## src/rtl/fir_decim_pkg.sv

```systemverilog
`default_nettype none
// ============================================================================
// fir_decim_pkg - shared types and width/rounding helpers for fir_decim_mc
// Revision: 1.0
// ============================================================================
package fir_decim_pkg;

  function automatic int clog2(input int v);
    int r;
    r = 0;
    while ((1 << r) < v) r = r + 1;
    return r;
  endfunction

  typedef enum logic [1:0] {
    S_IDLE  = 2'd0,
    S_RUN   = 2'd1,
    S_FLUSH = 2'd2,
    S_OUT   = 2'd3
  } state_t;

  function automatic int acc_width(input int dw, input int cw, input int nt);
    return dw + cw + clog2(nt);
  endfunction

  // Room for N_TAPS history plus the DECIM-1 samples that may arrive mid-pass.
  function automatic int depth_of(input int nt, input int dec);
    return 1 << clog2(nt + dec);
  endfunction

  function automatic logic signed [63:0] round_sat(input logic signed [63:0] acc,
                                                   input int shift, input int out_w);
    logic signed [63:0] r;
    logic signed [63:0] max_v;
    logic signed [63:0] min_v;
    r = acc;
    if (shift > 0) r = r + (64'sd1 <<< (shift - 1));
    r = r >>> shift;
    max_v = (64'sd1 <<< (out_w - 1)) - 64'sd1;
    min_v = -(64'sd1 <<< (out_w - 1));
    if (r > max_v) r = max_v;
    else if (r < min_v) r = min_v;
    return r;
  endfunction

endpackage
`default_nettype wire

```

## src/rtl/fir_tap_ram.sv

```systemverilog
`default_nettype none
// ============================================================================
// fir_tap_ram - one-write / one-registered-read delay-line RAM, cleared on reset
// Revision: 1.0
// ============================================================================
module fir_tap_ram #(
  parameter int W     = 12,
  parameter int DEPTH = 64,
  parameter int AW    = 6
) (
  input  logic          clk,
  input  logic          rst_n,
  input  logic          wr_en_i,
  input  logic [AW-1:0] wr_addr_i,
  input  logic [W-1:0]  wr_data_i,
  input  logic [AW-1:0] rd_addr_i,
  output logic [W-1:0]  rd_data_o
);

  logic [W-1:0] mem_q [DEPTH];
  logic [W-1:0] rd_data_q;

  always_ff @(posedge clk or negedge rst_n) begin
    if (!rst_n) begin
      for (int i = 0; i < DEPTH; i++) mem_q[i] <= '0;
      rd_data_q <= '0;
    end else begin
      if (wr_en_i) mem_q[wr_addr_i] <= wr_data_i;
      rd_data_q <= mem_q[rd_addr_i];
    end
  end

  assign rd_data_o = rd_data_q;

endmodule
`default_nettype wire

```

## src/rtl/fir_decim_mc.sv

```systemverilog
`default_nettype none
// ============================================================================
// fir_decim_mc - multi-channel decimating FIR, one time-shared MAC
// Revision: 1.0
// ============================================================================
module fir_decim_mc
  import fir_decim_pkg::*;
#(
  parameter int DATA_W   = 12,
  parameter int COEF_W   = 16,
  parameter int N_TAPS   = 32,
  parameter int DECIM    = 4,
  parameter int CHANNELS = 2,
  parameter int OUT_W    = 16,
  parameter int SHIFT    = 15
) (
  input  logic                         clk,
  input  logic                         rst_n,
  input  logic                         in_valid,
  output logic                         in_ready,
  input  logic [CHANNELS*DATA_W-1:0]   in_data,
  output logic                         out_valid,
  output logic [CHANNELS*OUT_W-1:0]    out_data,
  input  logic                         coef_we,
  input  logic [clog2(N_TAPS)-1:0]     coef_addr,
  input  logic [COEF_W-1:0]            coef_data,
  output logic                         coef_ready,
  output logic                         busy
);

  localparam int ACC_W = acc_width(DATA_W, COEF_W, N_TAPS);
  localparam int DEPTH = depth_of(N_TAPS, DECIM);
  localparam int AW    = clog2(DEPTH);
  localparam int TAP_W = clog2(N_TAPS);
  localparam int CH_W  = (CHANNELS > 1) ? clog2(CHANNELS) : 1;
  localparam int PH_W  = (DECIM > 1) ? clog2(DECIM) : 1;
  localparam int P_W   = DATA_W + COEF_W;
  localparam logic signed [COEF_W-1:0] COEF0_RST =
    (SHIFT >= COEF_W - 1) ? {1'b0, {(COEF_W-1){1'b1}}} : COEF_W'(1 << SHIFT);

  state_t                    state_q;
  logic                      pend_q;
  logic [PH_W-1:0]           phase_q;
  logic [AW-1:0]             wr_ptr_q;
  logic [AW-1:0]             base_q;
  logic [TAP_W-1:0]          tap_q;
  logic [CH_W-1:0]           ch_q;
  logic                      flush_q;
  logic signed [COEF_W-1:0]  coef_q [N_TAPS];
  logic                      s1_vld_q, s1_first_q;
  logic [CH_W-1:0]           s1_ch_q;
  logic signed [COEF_W-1:0]  s1_coef_q;
  logic                      s2_vld_q, s2_first_q;
  logic [CH_W-1:0]           s2_ch_q;
  logic signed [P_W-1:0]     prod_q, prod_d;
  logic signed [ACC_W-1:0]   acc_q [CHANNELS];
  logic                      out_valid_q;
  logic [CHANNELS*OUT_W-1:0] out_data_q;
  logic [DATA_W-1:0]         rd_data [CHANNELS];
  logic                      accept, trigger, last_phase;
  logic [AW-1:0]             rd_addr;

  // pend_q covers the one cycle between trigger and RUN so DECIM=1 cannot double-trigger.
  assign busy       = (state_q != S_IDLE);
  assign last_phase = (phase_q == PH_W'(DECIM - 1));
  assign in_ready   = !((busy || pend_q) && last_phase);
  assign coef_ready = !busy;
  assign accept     = in_valid && in_ready;
  assign trigger    = accept && last_phase;
  assign rd_addr    = base_q - AW'(tap_q);
  assign prod_d     = P_W'($signed(rd_data[s1_ch_q])) * P_W'(s1_coef_q);
  assign out_valid  = out_valid_q;
  assign out_data   = out_data_q;

  generate
    for (genvar c = 0; c < CHANNELS; c++) begin : g_line
      fir_tap_ram #(.W(DATA_W), .DEPTH(DEPTH), .AW(AW)) u_line (
        .clk       (clk),
        .rst_n     (rst_n),
        .wr_en_i   (accept),
        .wr_addr_i (wr_ptr_q),
        .wr_data_i (in_data[c*DATA_W +: DATA_W]),
        .rd_addr_i (rd_addr),
        .rd_data_o (rd_data[c])
      );
    end
  endgenerate

  always_ff @(posedge clk or negedge rst_n) begin
    if (!rst_n) begin
      phase_q  <= '0;
      wr_ptr_q <= '0;
      base_q   <= '0;
      pend_q   <= 1'b0;
    end else begin
      if (accept) begin
        wr_ptr_q <= wr_ptr_q + AW'(1);
        phase_q  <= last_phase ? '0 : phase_q + PH_W'(1);
      end
      if (trigger) begin
        base_q <= wr_ptr_q;
        pend_q <= 1'b1;
      end else if (state_q == S_IDLE) begin
        pend_q <= 1'b0;
      end
    end
  end

  always_ff @(posedge clk or negedge rst_n) begin
    if (!rst_n) begin
      for (int k = 0; k < N_TAPS; k++) coef_q[k] <= (k == 0) ? COEF0_RST : '0;
    end else if (coef_we && coef_ready) begin
      coef_q[coef_addr] <= coef_data;
    end
  end

  // Read -> multiply -> accumulate; the first tap of a channel reloads its accumulator.
  always_ff @(posedge clk or negedge rst_n) begin
    if (!rst_n) begin
      s1_vld_q   <= 1'b0;
      s1_first_q <= 1'b0;
      s1_ch_q    <= '0;
      s1_coef_q  <= '0;
      s2_vld_q   <= 1'b0;
      s2_first_q <= 1'b0;
      s2_ch_q    <= '0;
      prod_q     <= '0;
      for (int c = 0; c < CHANNELS; c++) acc_q[c] <= '0;
    end else begin
      s1_vld_q   <= (state_q == S_RUN);
      s1_first_q <= (tap_q == '0);
      s1_ch_q    <= ch_q;
      s1_coef_q  <= coef_q[tap_q];
      s2_vld_q   <= s1_vld_q;
      s2_first_q <= s1_first_q;
      s2_ch_q    <= s1_ch_q;
      prod_q     <= prod_d;
      if (s2_vld_q)
        acc_q[s2_ch_q] <= s2_first_q ? ACC_W'(prod_q) : acc_q[s2_ch_q] + ACC_W'(prod_q);
    end
  end

  always_ff @(posedge clk or negedge rst_n) begin
    if (!rst_n) begin
      state_q     <= S_IDLE;
      tap_q       <= '0;
      ch_q        <= '0;
      flush_q     <= 1'b0;
      out_valid_q <= 1'b0;
      out_data_q  <= '0;
    end else begin
      out_valid_q <= 1'b0;
      case (state_q)
        S_IDLE: begin
          if (pend_q) begin
            state_q <= S_RUN;
            tap_q   <= '0;
            ch_q    <= '0;
          end
        end
        S_RUN: begin
          if (tap_q == TAP_W'(N_TAPS - 1)) begin
            tap_q <= '0;
            if (ch_q == CH_W'(CHANNELS - 1)) begin
              state_q <= S_FLUSH;
              flush_q <= 1'b0;
            end else begin
              ch_q <= ch_q + CH_W'(1);
            end
          end else begin
            tap_q <= tap_q + TAP_W'(1);
          end
        end
        S_FLUSH: begin
          if (flush_q) state_q <= S_OUT;
          else flush_q <= 1'b1;
        end
        S_OUT: begin
          out_valid_q <= 1'b1;
          for (int c = 0; c < CHANNELS; c++)
            out_data_q[c*OUT_W +: OUT_W] <= OUT_W'(round_sat(64'(acc_q[c]), SHIFT, OUT_W));
          state_q <= S_IDLE;
        end
        default: state_q <= S_IDLE;
      endcase
    end
  end

endmodule
`default_nettype wire

```

## config.mk

```make
export PLATFORM = ihp-sg13g2
export DESIGN_NAME = fir_decim_mc
export DESIGN_NICKNAME = d
export VERILOG_FILES = /design/src/rtl/fir_decim_pkg.sv /design/src/rtl/fir_tap_ram.sv /design/src/rtl/fir_decim_mc.sv
export SDC_FILE = /design/constraint.sdc
export NUM_CORES = 2
export LEC_CHECK = 0
export ABC_AREA = 1
export ABC_CLOCK_PERIOD_IN_PS = 9300
export BUFFER_PORTS_ARGS = -buffer_cell sg13g2_buf_2
export CORE_AREA = 25 25 553 820
export DETAILED_ROUTE_END_ITERATION = 10
export DIE_AREA = 0 0 578 845
export GPL_TIMING_DRIVEN = 0
export PLACE_DENSITY = 0.67
export SYNTH_ARGS = -nofsm -noshare
export SYNTH_HDL_FRONTEND = slang
export SYNTH_SLANG_ARGS = --single-unit
```

## constraint.sdc

```tcl
create_clock -name clk -period 9.3 [get_ports clk]
set_clock_uncertainty 0.05 [all_clocks]
set_input_delay 0.465 -clock clk [delete_from_list [all_inputs] [get_ports clk]]
set_output_delay 0.465 -clock clk [all_outputs]
set_load 0.01 [all_outputs]
```

==> metrics.md <==
| Metric | Value |
|---|---|
| Flop-to-flop setup slack | 4.51 ns |
| Fillcell total | 22675 |
| Min cycle time layout | 4.792 ns |
| Initial DRC count | 13238 |
| Gp weighted congestion | 0.5539 |
| Yosys warnings | 1 |
| Worst-case clock buffer depth | 4 |
| Via count | 111935 |
| Max Cap Viol | 0 |
| CTS resizes | 0 |
| WL/cell | 42.81 um |
| DP Worst Slack | 4.511 ns |
| Failing checks | fanout limit |
| Synth cell types | 35 |
| CTS tree | built |
| Fmax | 208.7 MHz |
| Avg Vias per Cell | 7.163 |
| Avg Inst Size Synth | 15.25 sq um |
| Reg-to-Reg Start | s1_ch_q |
| TritonCTS Buffers | 354 |
| Final Setup Violations | 0 |
| Vias in the first global route | 103489 |
| H-Tree Depth | 6 |
| Synth Cell Area | 208100 sq um |
| Die Span Y | 845 um |
| Min-delay src | s1_first_q |
| Fin Setup TNS | 0 ns |
| DIE AREA | 488400 sq um |
| CTS Hold Buffers Added | 10 |
| Req. time, crit path | 9.54 ns |
| CP peak stage delay | 0.28 ns |
| Relative slew slack | 0.6138 |
| PortBufs | 81 |
| Post-CTS Setup Bufs | 0 |
| Worst Hold Class | flip-flop to flip-flop |
| Worst r2r path cells | 35 |
| First-pass GRT wire length | 916900 um |
| CTS Sinks | 2245 |
| Max-fanout violation count | 5 |
| Top delay family on crit path | XOR/XNOR gates |
| IO Count | 85 |
| Worst path bufs/invs | 5 |
| Final Worst Setup Slack | 4.508 ns |
| Layout cell share with drive strength beyond 1 | 0.03786 |
| Final wirelength | 668900 um |
| Drc violations | 0 |
| Pre-Repair DR Iteration Count | 5 |
| CP Capture Type | flip-flop |
| Crit-path max FO | 8 |
| Clock-pin slew on the worst setup and hold paths | 0.02 ns |
| Fin. Hold Viols | 0 |
| Util after Layout | 0.5704 |
| Cell Rows | 209 |
| Status | finished, violations left |
| Largest net degree at the start of global routing | 9 |
| Startpoint types | flip-flop |
| RSZ-0062 raised after global routing | false |
| Min-Delay Path Depth | 0 |
| #FFs+latches synth | 2245 |
| Min-Delay Endpoint | s2_first_q |
| Antenna violations before repair | 24 |
| CP max stage cell | dfrbpq_1 |
| Global route total overflow | 0 |
| Syn_nets | 13692 |
| P&R area growth vs syn | 14.22% |
| Root Driver | buf_16 |
| Worst-Skew Late Latency | 0.46 ns |
| Die X | 578 um |
| Slew Viols, Final | 0 |
| Worst reg2reg path endpoint | prod_q[26] |
| Core Region | 416800 sq um |
| Worst-margin pin slew | 0.9683 ns |
| GRT Overall Usage | 0.1696 |
| CP arrival | 5.03 ns |
| Sequential share of the synthesized area | 0.5285 |
| Mapped Cells | 13643 |
| Initial core utilization | 0.4994 |
| Post-route ant nets | 0 |
| HPWL Detailed | 535500 um |
| Tcrit/Tclk final | 0.5153 |
| Tap cells | 0 |
| Total Nets Final | 15620 |
| Setup CP Type | flip-flop to flip-flop |
==> metal layers <==
metal	vias to the layer above	routed length (um)	global-route usage
Metal1	50803	-	-
Metal2	53362	298200	0.4067
Metal3	7351	253300	0.2298
Metal4	419	112700	0.06328
Metal5	-	4748	0.001249
==> final cells by class <==
type / count / area (sq um) / share of cell area
clock buffers: 393 / 17830 / 0.07499
clock inverters: 2 / 12.70 / 0.00005343
inverters: 342 / 1923 / 0.008090
diodes: 16 / 87.09 / 0.0003664
plain buffers: 1312 / 10050 / 0.04226
repair buffers: 1572 / 11670 / 0.04911
multi-input cells: 9744 / 86170 / 0.3625
flip-flops and latches: 2245 / 110000 / 0.4626
==> cells in the final DEF, fill, tap and decap left out, types with 24 or more instances in the layout <==
cell,count
a21o_1,54
a21oi_1,485
a221oi_1,24
a22oi_1,210
and2_1,607
buf_1,2749
buf_16,397
buf_2,92
dfrbpq_1,2245
inv_1,332
nand2_1,2763
nand2_2,41
nand2b_1,258
nand3_1,390
nand3b_1,28
nand4_1,48
nor2_1,264
nor2b_1,871
nor3_1,42
o21ai_1,3224
xnor2_1,175
xor2_1,207
==> Yosys cell counts (all sizes together) <==
cell	number	area (sq um)
inv	342	1923
a21oi	488	4443
nor2b	872	7914
nand2b	258	2341
nor4	5	54.43
buf	1312	10050
a221oi	24	348.4
and2	607	5507
xor2	207	3005
and3	2	25.40
mux2	15	272.2
nand2	2804	20500
xnor2	175	2540
dfrbpq	2245	110000
o21ai	3224	29250
nor3	44	413.7
nand3b	28	355.6
nand4	48	522.5
a22oi	210	2278
a21o	54	685.8
nand3	390	3538
nor2	281	2101
or2	8	72.58
==> how the worst max path moves through the flow <==
stage	from	end	slack [ns]	cells after the start
after CTS	s1_ch_q	prod_q[26]	4.48	35
after global routing	s1_ch_q	prod_q[26]	4.02	36
after detailed placement	s1_ch_q	prod_q[26]	4.51	35
after global placement	rst_n	g_line[0].u_line.mem_q[656]	-21.69	1
after floorplan	s1_ch_q	prod_q[26]	5.84	38
final	s1_ch_q	prod_q[26]	4.51	35
==> worst reg2reg max path, delay by kind of cell, from the launching register on <==
kind,cells,stage delay (ns)
xor+xnor,11,1.80
compound gates,4,0.48
simple gates,15,1.29
buf+inv,5,0.74
flops,1,0.28
==> metrics by stage <==
step	hold slack, ns	area (sq um)	std cells
finish	0.1457	237700	15626
global route	0.008657	237700	15618
CTS	0.01074	237600	15607
detailed placement	0.1447	219600	15202
global placement	0.1480	208900	13724
floorplan	0.1336	208100	13643
==> cell families after synthesis <==
group	Yosys count	share of synthesized area
buf+inv	1654	0.05751
simple gates	5347	0.2083
mux	15	0.001308
flops	2245	0.5285
compound gates	4000	0.1778
xor+xnor	382	0.02664
==> sequential cells by signal, summed over array words and instances (netlist names), 2 cells and up <==
name / count
g_line.u_line.mem_q: 1536
coef_q: 512
acc_q: 66
out_data: 32
prod_q: 28
g_line.u_line.rd_data_o: 24
s1_coef_q: 16
base_q: 6
wr_ptr_q: 6
tap_q: 5
phase_q: 2
state_q: 2
Power is left out: the tool's default activity adds up to more than one toggle a clock period on the data nets, which glitch-free logic cannot reach.
